--- src/rtl/mext_pkg.sv ---
// Shared types and decode helpers for the M-extension sequencer and its datapath.
package mext_pkg;

  typedef enum logic [4:0] {
    ADD    = 5'd0,
    SUB    = 5'd1,
    AND    = 5'd2,
    OR     = 5'd3,
    XOR    = 5'd4,
    SLT    = 5'd5,
    SLTU   = 5'd6,
    SLL    = 5'd7,
    SRL    = 5'd8,
    SRA    = 5'd9,
    LUI    = 5'd10,
    MUL    = 5'd11,
    MULH   = 5'd12,
    MULHSU = 5'd13,
    MULHU  = 5'd14,
    DIV    = 5'd15,
    DIVU   = 5'd16,
    REM    = 5'd17,
    REMU   = 5'd18
  } alu_op_e;

  typedef enum logic [1:0] {
    IDLE = 2'd0,
    CALC = 2'd1,
    FIX  = 2'd2,
    DONE = 2'd3
  } mdu_state_e;

  function automatic logic is_mop(input logic [4:0] op);
    return (op >= 5'd11) && (op <= 5'd18);
  endfunction

  function automatic logic is_div(input logic [4:0] op);
    return (op >= 5'd15) && (op <= 5'd18);
  endfunction

endpackage

--- src/rtl/mdu_iter_dp.sv ---
// Radix-2 shift-add multiply / restoring divide datapath on operand magnitudes,
// with the final sign fix and result register.
module mdu_iter_dp
  import mext_pkg::*;
#(
  parameter int XLEN = 32
) (
  input  logic            clk,
  input  logic            rst,
  input  logic            load,
  input  logic            step,
  input  logic            fix,
  input  logic            byp,
  input  alu_op_e         op,
  input  logic [XLEN-1:0] src_a,
  input  logic [XLEN-1:0] src_b,
  input  logic [XLEN-1:0] byp_val,
  output logic [XLEN-1:0] result
);

  logic [2*XLEN-1:0] acc_r;
  logic [XLEN-1:0]   opb_r;
  logic [XLEN-1:0]   res_r;
  alu_op_e           op_r;
  logic              neg_r;

  logic              sgn_a_s, sgn_b_s, neg_s;
  logic [XLEN-1:0]   mag_a_s, mag_b_s;
  logic [XLEN:0]     mul_sum_s;
  logic [XLEN+1:0]   div_diff_s;
  logic [2*XLEN-1:0] mul_next_s, div_next_s, neg_prod_s;
  logic [XLEN-1:0]   neg_hi_s, fix_val_s;

  // Operand signedness, magnitudes and result sign decoded at load time
  always_comb begin
    sgn_a_s = src_a[XLEN-1] & ((op == MUL) | (op == MULH) | (op == MULHSU) | (op == DIV) | (op == REM));
    sgn_b_s = src_b[XLEN-1] & ((op == MUL) | (op == MULH) | (op == DIV) | (op == REM));
    mag_a_s = sgn_a_s ? ({XLEN{1'b0}} - src_a) : src_a;
    mag_b_s = sgn_b_s ? ({XLEN{1'b0}} - src_b) : src_b;
    if (op == REM) begin
      neg_s = sgn_a_s;
    end else begin
      neg_s = sgn_a_s ^ sgn_b_s;
    end
  end

  // One iteration: multiply adds into the high half then shifts right;
  // divide shifts left and keeps the trial subtraction when it does not borrow.
  always_comb begin
    mul_sum_s  = {1'b0, acc_r[2*XLEN-1:XLEN]} + (acc_r[0] ? {1'b0, opb_r} : {(XLEN+1){1'b0}});
    mul_next_s = {mul_sum_s, acc_r[XLEN-1:1]};
    div_diff_s = {1'b0, acc_r[2*XLEN-1:XLEN-1]} - {2'b00, opb_r};
    if (div_diff_s[XLEN+1]) begin
      div_next_s = {acc_r[2*XLEN-2:0], 1'b0};
    end else begin
      div_next_s = {div_diff_s[XLEN-1:0], acc_r[XLEN-2:0], 1'b1};
    end
  end

  // Final negate and word select; the low word of the 64-bit negate is also the negated quotient
  always_comb begin
    neg_prod_s = {(2*XLEN){1'b0}} - acc_r;
    neg_hi_s   = {XLEN{1'b0}} - acc_r[2*XLEN-1:XLEN];
    case (op_r)
      MUL:                 fix_val_s = neg_r ? neg_prod_s[XLEN-1:0] : acc_r[XLEN-1:0];
      MULH, MULHSU, MULHU: fix_val_s = neg_r ? neg_prod_s[2*XLEN-1:XLEN] : acc_r[2*XLEN-1:XLEN];
      DIV, DIVU:           fix_val_s = neg_r ? neg_prod_s[XLEN-1:0] : acc_r[XLEN-1:0];
      REM, REMU:           fix_val_s = neg_r ? neg_hi_s : acc_r[2*XLEN-1:XLEN];
      default:             fix_val_s = {XLEN{1'b0}};
    endcase
  end

  // Accumulator, divisor/multiplier and captured op
  always_ff @(posedge clk or negedge rst) begin
    if (!rst) begin
      acc_r <= {(2*XLEN){1'b0}};
      opb_r <= {XLEN{1'b0}};
      op_r  <= ADD;
      neg_r <= 1'b0;
    end else if (load) begin
      acc_r <= {{XLEN{1'b0}}, mag_a_s};
      opb_r <= mag_b_s;
      op_r  <= op;
      neg_r <= neg_s;
    end else if (step) begin
      acc_r <= is_div(op_r) ? div_next_s : mul_next_s;
    end
  end

  // Result register holds its value between operations
  always_ff @(posedge clk or negedge rst) begin
    if (!rst) begin
      res_r <= {XLEN{1'b0}};
    end else if (fix) begin
      res_r <= fix_val_s;
    end else if (byp) begin
      res_r <= byp_val;
    end
  end

  assign result = res_r;

endmodule

--- src/rtl/mdu_sequencer.sv ---
// Execute-stage M-extension controller: FSM, iteration counter, special-case
// bypass and pipeline stall / result-valid generation.
module mdu_sequencer
  import mext_pkg::*;
#(
  parameter int XLEN  = 32,
  parameter int CNT_W = 6
) (
  input  logic            clk,
  input  logic            rst,
  input  logic [4:0]      alu_opE,
  input  logic [XLEN-1:0] SrcAE,
  input  logic [XLEN-1:0] SrcBE,
  input  logic            flushE,
  output logic            stall_m,
  output logic            flagM,
  output logic [XLEN-1:0] result_m,
  output logic            busy
);

  mdu_state_e       state_r, state_n;
  logic [CNT_W-1:0] cnt_r;
  logic             busy_r, flag_r;
  logic             start_s, div_zero_s, ovf_s, last_s;
  logic             load_s, step_s, fix_s, byp_s;
  logic [XLEN-1:0]  byp_val_s;
  alu_op_e          op_s;

  assign op_s = alu_op_e'(alu_opE);
  // rst term keeps stall_m low while reset is held even if an M op sits in execute
  assign start_s    = rst & (state_r == IDLE) & is_mop(alu_opE) & ~flushE;
  assign div_zero_s = is_div(alu_opE) & (SrcBE == {XLEN{1'b0}});
  assign ovf_s      = ((op_s == DIV) | (op_s == REM)) & (SrcAE == {1'b1, {(XLEN-1){1'b0}}})
                      & (SrcBE == {XLEN{1'b1}});
  assign last_s     = (cnt_r == CNT_W'(XLEN-1));

  // Special-case result, valid only when a bypass is taken
  always_comb begin
    byp_val_s = {XLEN{1'b0}};
    if (div_zero_s) begin
      byp_val_s = ((op_s == DIV) | (op_s == DIVU)) ? {XLEN{1'b1}} : SrcAE;
    end else if (ovf_s) begin
      byp_val_s = (op_s == DIV) ? {1'b1, {(XLEN-1){1'b0}}} : {XLEN{1'b0}};
    end else begin
      byp_val_s = {XLEN{1'b0}};
    end
  end

  // Next-state and datapath strobes
  always_comb begin
    state_n = state_r;
    load_s  = 1'b0;
    step_s  = 1'b0;
    fix_s   = 1'b0;
    byp_s   = 1'b0;
    case (state_r)
      IDLE: begin
        if (start_s & (div_zero_s | ovf_s)) begin
          byp_s   = 1'b1;
          state_n = DONE;
        end else if (start_s) begin
          load_s  = 1'b1;
          state_n = CALC;
        end else begin
          state_n = IDLE;
        end
      end
      CALC: begin
        if (flushE) begin
          state_n = IDLE;
        end else begin
          step_s  = 1'b1;
          state_n = last_s ? FIX : CALC;
        end
      end
      FIX: begin
        if (flushE) begin
          state_n = IDLE;
        end else begin
          fix_s   = 1'b1;
          state_n = DONE;
        end
      end
      DONE:    state_n = IDLE;
      default: state_n = IDLE;
    endcase
  end

  // State, counter and registered status flags
  always_ff @(posedge clk or negedge rst) begin
    if (!rst) begin
      state_r <= IDLE;
      cnt_r   <= {CNT_W{1'b0}};
      busy_r  <= 1'b0;
      flag_r  <= 1'b0;
    end else begin
      state_r <= state_n;
      busy_r  <= (state_n == CALC) | (state_n == FIX);
      flag_r  <= (state_n == DONE);
      if (load_s) begin
        cnt_r <= {CNT_W{1'b0}};
      end else if (step_s) begin
        cnt_r <= cnt_r + CNT_W'(1);
      end
    end
  end

  mdu_iter_dp #(.XLEN(XLEN)) u_dp (
    .clk     (clk),
    .rst     (rst),
    .load    (load_s),
    .step    (step_s),
    .fix     (fix_s),
    .byp     (byp_s),
    .op      (op_s),
    .src_a   (SrcAE),
    .src_b   (SrcBE),
    .byp_val (byp_val_s),
    .result  (result_m)
  );

  assign stall_m = start_s | (busy_r & ~flushE);
  assign busy    = busy_r;
  assign flagM   = flag_r;

endmodule
--- config.mk ---
export PLATFORM = asap7
export DESIGN_NAME = mdu_sequencer
export DESIGN_NICKNAME = d
export VERILOG_FILES = /design/src/rtl/mext_pkg.sv /design/src/rtl/mdu_iter_dp.sv /design/src/rtl/mdu_sequencer.sv
export SDC_FILE = /design/constraint.sdc
export NUM_CORES = 1
export LEC_CHECK = 0
export BUFFER_PORTS_ARGS = -buffer_cell BUFx2_ASAP7_75t_R
export CAP_MARGIN = 10
export CORE_MARGIN = 2.5
export CORE_UTILIZATION = 51
export CORNER = BC
export DETAILED_ROUTE_END_ITERATION = 7
export HOLD_SLACK_MARGIN = 10.0
export PLACE_DENSITY = 0.71
export RECOVER_POWER = 100
export SETUP_SLACK_MARGIN = 5.0
export SLEW_MARGIN = 20
export SYNTH_ARGS = -nofsm -noshare
export SYNTH_HDL_FRONTEND = slang
export SYNTH_SLANG_ARGS = --single-unit
--- constraint.sdc ---
# times in ps, capacitances in fF
create_clock -name clk -period 595 [get_ports clk]
set_input_delay 119 -clock clk [delete_from_list [all_inputs] [get_ports clk]]
set_output_delay 119 -clock clk [all_outputs]
set_load 2 [all_outputs]
==> impl_summary.txt, run 1 <==
----------------------------------------------------
[Clock tree]
  Post-CTS setup repair buffer count ... 0
  H-tree lvl count ... 4
  Clock sink count ... 144
  Number of CTS-inserted buffers ... 17
  Hold-fix buffer count after cts ... 0
  Bufs on Longest Clock Path ... 2
  Cells resized by post-CTS repair ... 0
  Root Driver ... BUFx8_ASAP7_75t_R
  Worst-skew pair later-pin latency ... 65 ps
  CTS tree ... built
  Clock-pin transition on the worst setup and hold timing paths ... 11 ps

[Placed design]
  Port Buffers ... 106
  GPL Wtd Cong ... 0.613
  HPWL after detailed placement ... 6070 um

[Worst setup path]
  Data arrival time of the critical path ... 566 ps
  Top fanout value on the critical path ... 29
  Startpoint type of the worst setup path ... input pin
  Critical path type ... in -> reg
  Worst Path Required ... 639 ps
  Category of the worst setup path capture point ... flip-flop

[Worst hold path]
  Path type of the worst min-delay path ... reg -> reg

[Floorplanning]
  Number of cell rows ... 83
  Core region area ... 508 um^2
  IO Count ... 107
  Die width ... 27.7 um
  Die height ... 27.7 um
  Initial cell density of the core ... 0.519
  Die Footprint ... 769 um^2

[Finish]
  NumNets Final ... 2,344
  Share of cells above drive strength 1 ... 0.411
  Layout Area Growth over Synthesis ... 5.76%
  Antenna cell count ... 0
  Number of filler cells placed in the layout ... 2,771

[Pwr]
  Total design power ... 4.09 mW
  P per Cell Area ... 14,700 nW/um^2
  Maximum VDD drop ... 5.03 mV
  Leakage ... 184 nW

[Synth]
  Share of flip-flops with an asynchronous set or reset ... 1.00
  Seq/Total Area, Yosys ... 0.207
  Post-Syn Area per Cell ... 0.122 um^2
  Gate count of the mapped netlist ... 2,158
  Post-synthesis cell area ... 264 um^2
  Top-area cell type share of the netlist area ... 0.207
  Count of state elements after synthesis ... 144
  Largest area contributor in the netlist ... DFFASRHQNx1_ASAP7_75t_R
  Distinct cells, synth ... 44
  Top-count cell post-synth ... AO21x1_ASAP7_75t_R
  Count of synthesis-stage warnings from yosys ... 1
  Most numerous cell types in the synthesized netlist ... AO21x1_ASAP7_75t_R, XNOR2x2_ASAP7_75t_R, BUFx2_ASAP7_75t_R, AND2x2_ASAP7_75t_R, DFFASRHQNx1_ASAP7_75t_R
  Top post-synthesis cells by area ... DFFASRHQNx1_ASAP7_75t_R, XNOR2x2_ASAP7_75t_R, AO21x1_ASAP7_75t_R
  Most used flip-flop cell after synthesis ... DFFASRHQNx1_ASAP7_75t_R

[Timing]
  Maximum operating frequency ... 1.92 GHz
  Clock tree skew after final layout ... 7.19 ps
  Slew at the pin closest to its max-slew limit ... 280 ps
  Unrepaired setup endpoints after global routing ... no
  Min Clock Period, post-route ... 522 ps
  Fraction of the cycle the final worst path needs ... 0.877
  Slew Limit Fails ... 0
  Number of hold-slack violations in the final timing report ... 0
  Worst slew slack as a fraction of its limit ... 0.124
  Setup TNS after final layout ... 0 ps
  Number of setup violations in the final report ... 0

[GRT]
  Global-route usage over all layers ... 0.120
  Largest net degree at the start of global routing ... 68
  Global-route wire length before repair ... 11,500 um
  Vias in the first global route ... 19,186
  Leftover overflow at the end of global routing ... 0

[Drt]
  Final wirelength ... 7930 um
  Wirelength per Cell ... 3.24 um
  Routed vias/inst ... 9.17
  Antenna Violating Nets Remaining ... 0
  # DRC ... 0
  Routed M2 length ... 2670 um
  M4 wirelength from detailed routing ... 1360 um
  1st-iter DRT viols ... 799
  Detailed-router iteration count before antenna repair ... 4
  M3 wirelength from detailed routing ... 3660 um
  Via count ... 22,467

[Flow run]
  Count of max-cap constraint violations ... 0

[Status]
  Result of the run ... completed

----------------------------------------------------
flip-flops by register name (all words and copies together) (netlist names):
signal       count
u_dp.acc_r      64
u_dp.op_r        5
cnt_r            6
busy             1
u_dp.opb_r      32
u_dp.neg_r       1
u_dp.result     32
flagM            1
state_r          2
per-layer routing:
metal  share of wire  global-route usage
M5             0.030              0.0278
M6                 0                   0
M4              0.17              0.0565
M2              0.34               0.273
M7           0.00013                   0
M3              0.46               0.229
worst max-delay path, cell delays in order:
cell and delay [ps]:
BUFx2_ASAP7_75t_R 17, OR4x1_ASAP7_75t_R 36, OR5x1_ASAP7_75t_R 46, OR5x1_ASAP7_75t_R 50
OR4x1_ASAP7_75t_R 39, OA21x2_ASAP7_75t_R 44, OR2x2_ASAP7_75t_R 41, AND2x2_ASAP7_75t_R 41
INVx1_ASAP7_75t_R 69, OA211x2_ASAP7_75t_R 27, AO21x1_ASAP7_75t_R 13, AO21x1_ASAP7_75t_R 12
final timing paths:
kind | start | slack, ps | to | cells past startpoint
hold / removal | u_dp.op_r[4] | 43 | u_dp.op_r[4] | 1
max in group asynchronous | rst | 312 | u_dp.acc_r[50] | 3
hold reg to reg | u_dp.op_r[4] | 43 | u_dp.op_r[4] | 1
min in group asynchronous | rst | 102 | u_dp.op_r[1] | 2
setup reg to reg | u_dp.acc_r[0] | 155 | u_dp.acc_r[61] | 11
setup / recovery | SrcBE[0] | 73 | u_dp.result[5] | 12
layout make-up:
class | count | area [um^2] | area share
inverter | 126 | 5.51 | 0.0198
clock inverter | 12 | 1.81 | 0.00649
clock buffer | 20 | 5.79 | 0.0208
multi-input combinational | 1713 | 191 | 0.684
sequential | 144 | 54.6 | 0.196
timing repair buffer | 124 | 9.32 | 0.0334
tap | 166 | 4.84 | 0.0174
tie | 144 | 6.30 | 0.0226
stage by stage:
stage               worst slack, ps  cells  hold WS (ps)  utilization  area [um^2]
CTS                             132   2449          43.2        0.549          279
global route                   65.9   2449          45.0        0.549          279
global placement               71.6   2417          41.6        0.534          271
detailed placement             66.3   2417          42.9        0.534          271
finish                         73.1   2449          43.0        0.549          279
floorplan                       141   2301          40.1            -          270
cell families (layout without fill, tap and decap cells):
kind of cell | count (synthesis) | in the layout | synth area share
AO/OA/AOI/OAI | 726 | 726 | 0.305
AND/OR/NAND/NOR | 691 | 691 | 0.241
buffers and inverters | 300 | 282 | 0.0694
XOR/XNOR | 261 | 261 | 0.159
flip-flops | 144 | 144 | 0.207
adder cells (fa/ha/maj) | 35 | 35 | 0.0180
other | 1 | 144 | 0.000166
where the power goes:
group	switching (mW)	internal (mW)	leakage, nW	total, mW
logic	1.18	1.54	161	2.73
clock network	0.196	0.293	6.73	0.490
registers	0.394	0.478	16.2	0.872
total	1.77	2.31	184	4.09
cells in the final DEF (no fill, tap or decap), drive strengths merged, types with 46 or more instances in the layout:
cell         n
OR2         78
NAND2       79
OA211       67
AO221       46
OR3         89
INV        135
OA21       142
XNOR2      206
XOR2        55
AO21       250
DFFASRHQN  144
AOI21       59
AND2       158
AND3        97
NOR2        64
TIEHI      144
BUF        144
Power figures use the tool's default switching activity.
==> inputs of run 2 (changes only) <==
==> constraint.sdc (replaced) <==
# times in ps, capacitances in fF
create_clock -name clk -period 595 [get_ports clk]
set_input_delay 89.25 -clock clk [delete_from_list [all_inputs] [get_ports clk]]
set_output_delay 89.25 -clock clk [all_outputs]
set_load 2 [all_outputs]
==> impl_summary.txt, run 2 (synthesized netlist as in run 1, its figures left out) <==
----------------------------------------------------
[Clock tree]
  Cells resized by post-CTS repair ... 0 (unchanged)
  CTS tree ... built (unchanged)
  H-tree lvl count ... 4 (unchanged)
  Root Driver ... BUFx8_ASAP7_75t_R (unchanged)
  Clock-pin transition on the worst setup and hold timing paths ... 12 ps (was 11 ps)
  Number of CTS-inserted buffers ... 17 (unchanged)
  Post-CTS setup repair buffer count ... 0 (unchanged)
  Bufs on Longest Clock Path ... 2 (unchanged)
  Worst-skew pair later-pin latency ... 69 ps (was 65 ps)
  Hold-fix buffer count after cts ... 0 (unchanged)
  Clock sink count ... 144 (unchanged)

[Finish]
  Final core utilization ... 0.550 (was 0.549)
  Number of filler cells placed in the layout ... 2,754 (was 2,771)
  Commonest cells after routing, fill and taps aside ... AO21x1_ASAP7_75t_R, XNOR2x2_ASAP7_75t_R, AND2x2_ASAP7_75t_R (unchanged)
  Antenna cell count ... 0 (unchanged)
  Leading cell type in the layout, fill and taps excluded ... AO21x1_ASAP7_75t_R (unchanged)
  Share of cells above drive strength 1 ... 0.412 (was 0.411)
  NumNets Final ... 2,349 (was 2,344)
  Layout Area Growth over Synthesis ... 6.06% (was 5.76%)
  Register with the most flip-flops ... u_dp.acc_r (unchanged)
  Number of flip-flops under the largest register name ... 64 (unchanged)
  Design Area, Final ... 280 um^2 (was 279 um^2)

[Worst setup path]
  Cell type of the slowest stage on the worst timing path ... INVx1_ASAP7_75t_R (unchanged)
  Startpoint type of the worst setup path ... input pin (unchanged)
  Largest stage delay, worst path ... 69 ps (about the same)
  Kind of cell adding the most delay to the critical path ... simple AND/OR/NAND/NOR gates (unchanged)
  Critical path cell sequence ... BUFx2, OR4x1, OR5x1, OR5x1, OR4x1, OA21x2, OR2x2, AND2x2, INVx1, OA211x2, AO21x1, AO21x1 (unchanged)
  CP bufs+invs ... 2 (unchanged)
  Critical path type ... in -> reg (unchanged)
  Category of the worst setup path capture point ... flip-flop (unchanged)
  Worst Path Required ... 641 ps (was 639 ps)
  Top fanout value on the critical path ... 26 (was 29)
  Data arrival time of the critical path ... 522 ps (was 566 ps)

[Timing]
  Worst slew slack as a fraction of its limit ... -0.0744 (was 0.124)
  Maximum operating frequency ... 2.10 GHz (was 1.92 GHz)
  Unrepaired setup endpoints after global routing ... no (unchanged)
  Min Clock Period, post-route ... 476 ps (was 522 ps)
  Clock tree skew after final layout ... 13.8 ps (was 7.19 ps)
  Number of setup violations in the final report ... 0 (unchanged)
  Number of hold-slack violations in the final timing report ... 0 (unchanged)
  Slew Limit Fails ... 27 (was 0)
  Slew at the pin closest to its max-slew limit ... 344 ps (was 280 ps)
  Setup TNS after final layout ... 0 ps (unchanged)
  Fraction of the cycle the final worst path needs ... 0.800 (was 0.877)

[Floorplanning]
  Core region area ... 508 um^2 (unchanged)
  IO Count ... 107 (unchanged)
  Number of cell rows ... 83 (unchanged)
  Die Footprint ... 769 um^2 (unchanged)
  Die width ... 27.7 um (unchanged)
  Die height ... 27.7 um (unchanged)
  Initial cell density of the core ... 0.519 (unchanged)

[GRT]
  Largest net degree at the start of global routing ... 72 (was 68)
  Leftover overflow at the end of global routing ... 0 (unchanged)
  Vias in the first global route ... 19,025 (was 19,186)
  Global-route usage over all layers ... 0.119 (was 0.120)
  Global-route wire length before repair ... 11,400 um (was 11,500 um)

[Drt]
  Detailed-router iteration count before antenna repair ... 4 (unchanged)
  Antenna Violating Nets Remaining ... 0 (unchanged)
  Routed vias/inst ... 9.20 (was 9.17)
  1st-iter DRT viols ... 739 (was 799)
  Via count ... 22,578 (was 22,467)
  Wirelength per Cell ... 3.21 um (was 3.24 um)
  # DRC ... 0 (unchanged)
  Final wirelength ... 7880 um (was 7930 um)

[Flow run]
  Count of max-cap constraint violations ... 0 (unchanged)

[Pwr]
  Maximum VDD drop ... 4.86 mV (was 5.03 mV)
  P per Cell Area ... 14,600 nW/um^2 (was 14,700 nW/um^2)
  Leakage ... 185 nW (was 184 nW)

[Placed design]
  Port Buffers ... 106 (unchanged)
  GPL Wtd Cong ... 0.618 (was 0.613)
  HPWL after detailed placement ... 6050 um (was 6070 um)
  Dpl cell area ... 272 um^2 (was 271 um^2)

[Status]
  Violated checks ... slew limit
  Result of the run ... finished, violations left (was completed)

[Worst hold path]
  Path type of the worst min-delay path ... in -> reg (was reg -> reg)

----------------------------------------------------
## run 2: changes by cell type in the layout (fill, tap and decap cells not counted), sizes merged
cell	before	now
BUF	144	150
CKINVDC	3	4
INV	135	133
## run 2: metal layers
metal | wire length, um | track usage
M7 | 0 | 0
M3 | 3650 | 0.228
M2 | 2690 | 0.279
M4 | 1350 | 0.0498
M6 | 1 | 0
M5 | 189 | 0.0224
## run 2: layout make-up
class,count,area (um^2),share of cell area
multi-input cells,1713,191,0.682
inverters,126,5.51,0.0197
well taps,166,4.84,0.0173
repair buffers,129,9.78,0.0350
tie cells,144,6.30,0.0225
flip-flops and latches,144,54.6,0.195
clock inverters,11,1.95,0.00699
clock buffers,21,5.96,0.0213
## run 2: final timing paths
check                               from  depth (start not counted)        endpoint  slack (ps)
max                             SrcBE[0]                         12  u_dp.result[9]         119
min                           alu_opE[2]                          2    u_dp.op_r[2]          39
max reg2reg                u_dp.acc_r[0]                         11  u_dp.acc_r[61]         157
min reg2reg                 u_dp.op_r[4]                          1    u_dp.op_r[4]          43
max in group asynchronous            rst                          3   u_dp.acc_r[6]         335
min in group asynchronous            rst                          2      u_dp.neg_r          69
## run 2: report_power, final
part,switching (mW),total (mW),internal [mW],leakage (nW)
clock network,0.195,0.495,0.300,6.83
registers,0.374,0.851,0.478,16.2
logic,1.20,2.75,1.54,162
total,1.77,4.09,2.32,185
## run 2: worst register-to-register path, stage by stage, from the launching register on
cell and delay [ps]:
DFFASRHQNx1_ASAP7_75t_R 87, BUFx6f_ASAP7_75t_R 44, NOR2x1_ASAP7_75t_R 90, XNOR2x2_ASAP7_75t_R 38, NAND2x1_ASAP7_75t_R 19, OAI22x1_ASAP7_75t_R 12, AO21x1_ASAP7_75t_R 21, AO21x1_ASAP7_75t_R 22
OA21x2_ASAP7_75t_R 20, OR4x1_ASAP7_75t_R 30, OAI22x1_ASAP7_75t_R 14, AO31x2_ASAP7_75t_R 23
## run 2: metrics by stage
stage | power (mW) | setup slack (ps) | hold slack, ps | std cells
after floorplan | 3.26 | 141 | 40.1 | 2301
after global placement | 3.52 | 119 | 43.1 | 2421
after detailed placement | 3.55 | 114 | 43.1 | 2422
after CTS | 4.04 | 175 | 39.5 | 2454
after global routing | 4.18 | 113 | 39.6 | 2454
final | 4.09 | 119 | 38.6 | 2454
==> inputs of run 3 (changes only) <==
Settings changed: PLACE_DENSITY 0.71 to 0.74.
Clock period 595 ps to 380 ps, I/O delays scaled along.
==> impl_summary.txt, run 3 (synthesized netlist as in run 1, its figures left out) <==
----------------------------------------------------
[Status]
  Result of the run ... finished, violations left (unchanged)
  Violated checks ... slew limit (unchanged)

[Drt]
  Routed vias/inst ... 9.00 (was 9.20)
  Antenna Violating Nets Remaining ... 0 (unchanged)
  Via count ... 23,091 (was 22,578)
  Wirelength per Cell ... 3.09 um (was 3.21 um)
  1st-iter DRT viols ... 851 (was 739)
  Detailed-router iteration count before antenna repair ... 4 (unchanged)
  Final wirelength ... 7930 um (was 7880 um)
  # DRC ... 0 (unchanged)

[Finish]
  Layout Area Growth over Synthesis ... 9.66% (was 6.06%)
  Commonest cells after routing, fill and taps aside ... AO21x1_ASAP7_75t_R, XNOR2x2_ASAP7_75t_R, AND2x2_ASAP7_75t_R (unchanged)
  NumNets Final ... 2,463 (was 2,349)
  Register with the most flip-flops ... u_dp.acc_r (unchanged)
  Number of flip-flops under the largest register name ... 64 (unchanged)
  Number of filler cells placed in the layout ... 2,691 (was 2,754)
  Share of cells above drive strength 1 ... 0.441 (was 0.412)
  Antenna cell count ... 0 (unchanged)
  Leading cell type in the layout, fill and taps excluded ... AO21x1_ASAP7_75t_R (unchanged)

[Timing]
  Setup TNS after final layout ... 0 ps (unchanged)
  Maximum operating frequency ... 2.72 GHz
  Fraction of the cycle the final worst path needs ... 0.966
  Clock tree skew after final layout ... 6.02 ps (was 13.8 ps)
  Slew at the pin closest to its max-slew limit ... 344 ps (about the same)
  Number of setup violations in the final report ... 0 (unchanged)
  Min Clock Period, post-route ... 367 ps
  Slew Limit Fails ... 32 (was 27)
  Number of hold-slack violations in the final timing report ... 0 (unchanged)
  Worst slew slack as a fraction of its limit ... -0.0737 (was -0.0744)
  Unrepaired setup endpoints after global routing ... no (unchanged)

[GRT]
  M3 track utilization from global routing ... 0.229 (was 0.228)
  Global-route track usage on M4 ... 0.0531 (was 0.0498)
  Most Crowded Layer GR ... M2 (unchanged)
  Vias in the first global route ... 19,651 (was 19,025)
  Global Route M2 Usage ... 0.277 (was 0.279)
  Global-route wire length before repair ... 11,600 um (was 11,400 um)
  Global-route usage over all layers ... 0.120 (was 0.119)
  Largest net degree at the start of global routing ... 76 (was 72)
  Leftover overflow at the end of global routing ... 0 (unchanged)

[Clock tree]
  H-tree lvl count ... 4 (unchanged)
  Bufs on Longest Clock Path ... 2 (unchanged)
  Cells resized by post-CTS repair ... 0 (unchanged)
  Number of CTS-inserted buffers ... 17 (unchanged)
  Clock-pin transition on the worst setup and hold timing paths ... 10 ps (was 12 ps)
  CTS tree ... built (unchanged)
  Worst-skew pair later-pin latency ... 64 ps (was 69 ps)
  Clock sink count ... 144 (unchanged)
  Post-CTS setup repair buffer count ... 0 (unchanged)
  Root Driver ... BUFx8_ASAP7_75t_R (unchanged)

[Worst setup path]
  Top fanout value on the critical path ... 22 (was 26)
  Startpoint type of the worst setup path ... flip-flop (was input pin)
  Critical path type ... reg -> reg (was in -> reg)
  Category of the worst setup path capture point ... flip-flop (unchanged)
  Worst Path Required ... 426 ps (was 641 ps)
  Data arrival time of the critical path ... 413 ps (was 522 ps)

[Floorplanning]
  Number of cell rows ... 83 (unchanged)
  IO Count ... 107 (unchanged)
  Die height ... 27.7 um (unchanged)
  Die Footprint ... 769 um^2 (unchanged)
  Initial cell density of the core ... 0.519 (unchanged)
  Die width ... 27.7 um (unchanged)
  Core region area ... 508 um^2 (unchanged)

[Pwr]
  Sw frac ... 0.423 (was 0.432)
  Comb pwr share ... 0.711 (was 0.671)
  Part of the power in registers ... 0.167 (was 0.208)
  Total internal power ... 3.82 mW (was 2.32 mW)
  Total design power ... 6.62 mW (was 4.09 mW)
  Clock network fraction of total power ... 0.122 (was 0.121)
  P per Cell Area ... 22,900 nW/um^2 (was 14,600 nW/um^2)
  Maximum VDD drop ... 9.01 mV (was 4.86 mV)
  Switching power ... 2.80 mW (was 1.77 mW)
  Leakage ... 196 nW (was 185 nW)

[Placed design]
  Port Buffers ... 106 (unchanged)
  HPWL after detailed placement ... 6230 um (was 6050 um)
  GPL Wtd Cong ... 0.623 (was 0.618)

[Flow run]
  Count of max-cap constraint violations ... 0 (unchanged)

[Worst hold path]
  Path type of the worst min-delay path ... in -> reg (unchanged)

----------------------------------------------------
run 3: cell types whose count changed in the layout (fill, tap and decap cells not counted), moves of 2 or more:
cell	change
CKINVDCx5p33_ASAP7_75t_R	-3
AO21x1_ASAP7_75t_R	-2
BUFx12_ASAP7_75t_R	+4
BUFx6f_ASAP7_75t_R	+2
AO21x2_ASAP7_75t_R	+2
BUFx2_ASAP7_75t_R	+10
BUFx3_ASAP7_75t_R	+101
run 3: path summary, 6_finish.rpt:
check                      depth (start not counted)  slack (ps)             end          start
hold reg to reg                                    1          43    u_dp.op_r[4]   u_dp.op_r[4]
min in group asynchronous                          3          23  u_dp.acc_r[48]            rst
hold / removal                                     2          17    u_dp.op_r[2]     alu_opE[2]
setup reg to reg                                  11          13  u_dp.acc_r[59]  u_dp.acc_r[0]
setup / recovery                                  11          13  u_dp.acc_r[59]  u_dp.acc_r[0]
max in group asynchronous                          3         221   u_dp.acc_r[2]            rst
run 3: worst max-delay path, cell delays in order (launching register included):
cell,delay [ps]
DFFASRHQNx1_ASAP7_75t_R,58
BUFx6f_ASAP7_75t_R,25
BUFx2_ASAP7_75t_R,41
OR5x1_ASAP7_75t_R,37
AND3x1_ASAP7_75t_R,23
OR3x1_ASAP7_75t_R,24
AO21x1_ASAP7_75t_R,24
AO21x1_ASAP7_75t_R,25
OAI21x1_ASAP7_75t_R,18
AO21x1_ASAP7_75t_R,18
XOR2x2_ASAP7_75t_R,25
AO221x1_ASAP7_75t_R,21
run 3: cell type report:
cell class	count	area, um^2	share of cell area
Sequential cell	144	54.6	0.189
Timing Repair Buffer	243	19.7	0.0682
Clock inverter	5	0.452	0.00156
Tie cell	144	6.30	0.0218
Clock buffer	25	7.00	0.0242
Inverter	126	5.53	0.0191
Tap cell	166	4.84	0.0167
Multi-Input combinational cell	1713	191	0.660
run 3: metrics by stage:
stage | utilization | worst slack [ps] | cell area (um^2) | cells | hold WS [ps]
6_report | 0.569 | 13.0 | 289 | 2566 | 16.9
5_1_grt | 0.569 | 8.15 | 289 | 2566 | 13.8
4_1_cts | 0.570 | 31.9 | 290 | 2566 | 14.6
3_5_place_dp | 0.555 | 16.1 | 282 | 2533 | 42.5
3_3_place_gp | 0.555 | 17.8 | 282 | 2533 | 41.9
2_1_floorplan | - | 5.00 | 271 | 2301 | 40.1
run 3: timing repair:
item / CTS / global route
hold endpoints to repair: 5 / 0
hold buffers: 3 / 0
setup endpoints to repair: 0 / 0
run 3: power by group through the flow:
stage | Combinational (mW) | Clock, mW | Sequential (mW)
after floorplan | 4.22 | 0 | 0.920
after global placement | 4.60 | 0 | 1.09
after CTS | 4.65 | 0.812 | 1.09
after detailed placement | 4.64 | 0 | 1.10
after global routing | 4.83 | 0.835 | 1.11
final | 4.71 | 0.809 | 1.11
run 3: metal layers:
metal,up-vias,wire length [um],part of all wire
M1,8074,-,-
M2,12531,2590,0.33
M3,2298,3680,0.46
M4,182,1410,0.18
M5,6,226,0.029
M6,0,19,0.0024
M7,-,0,0
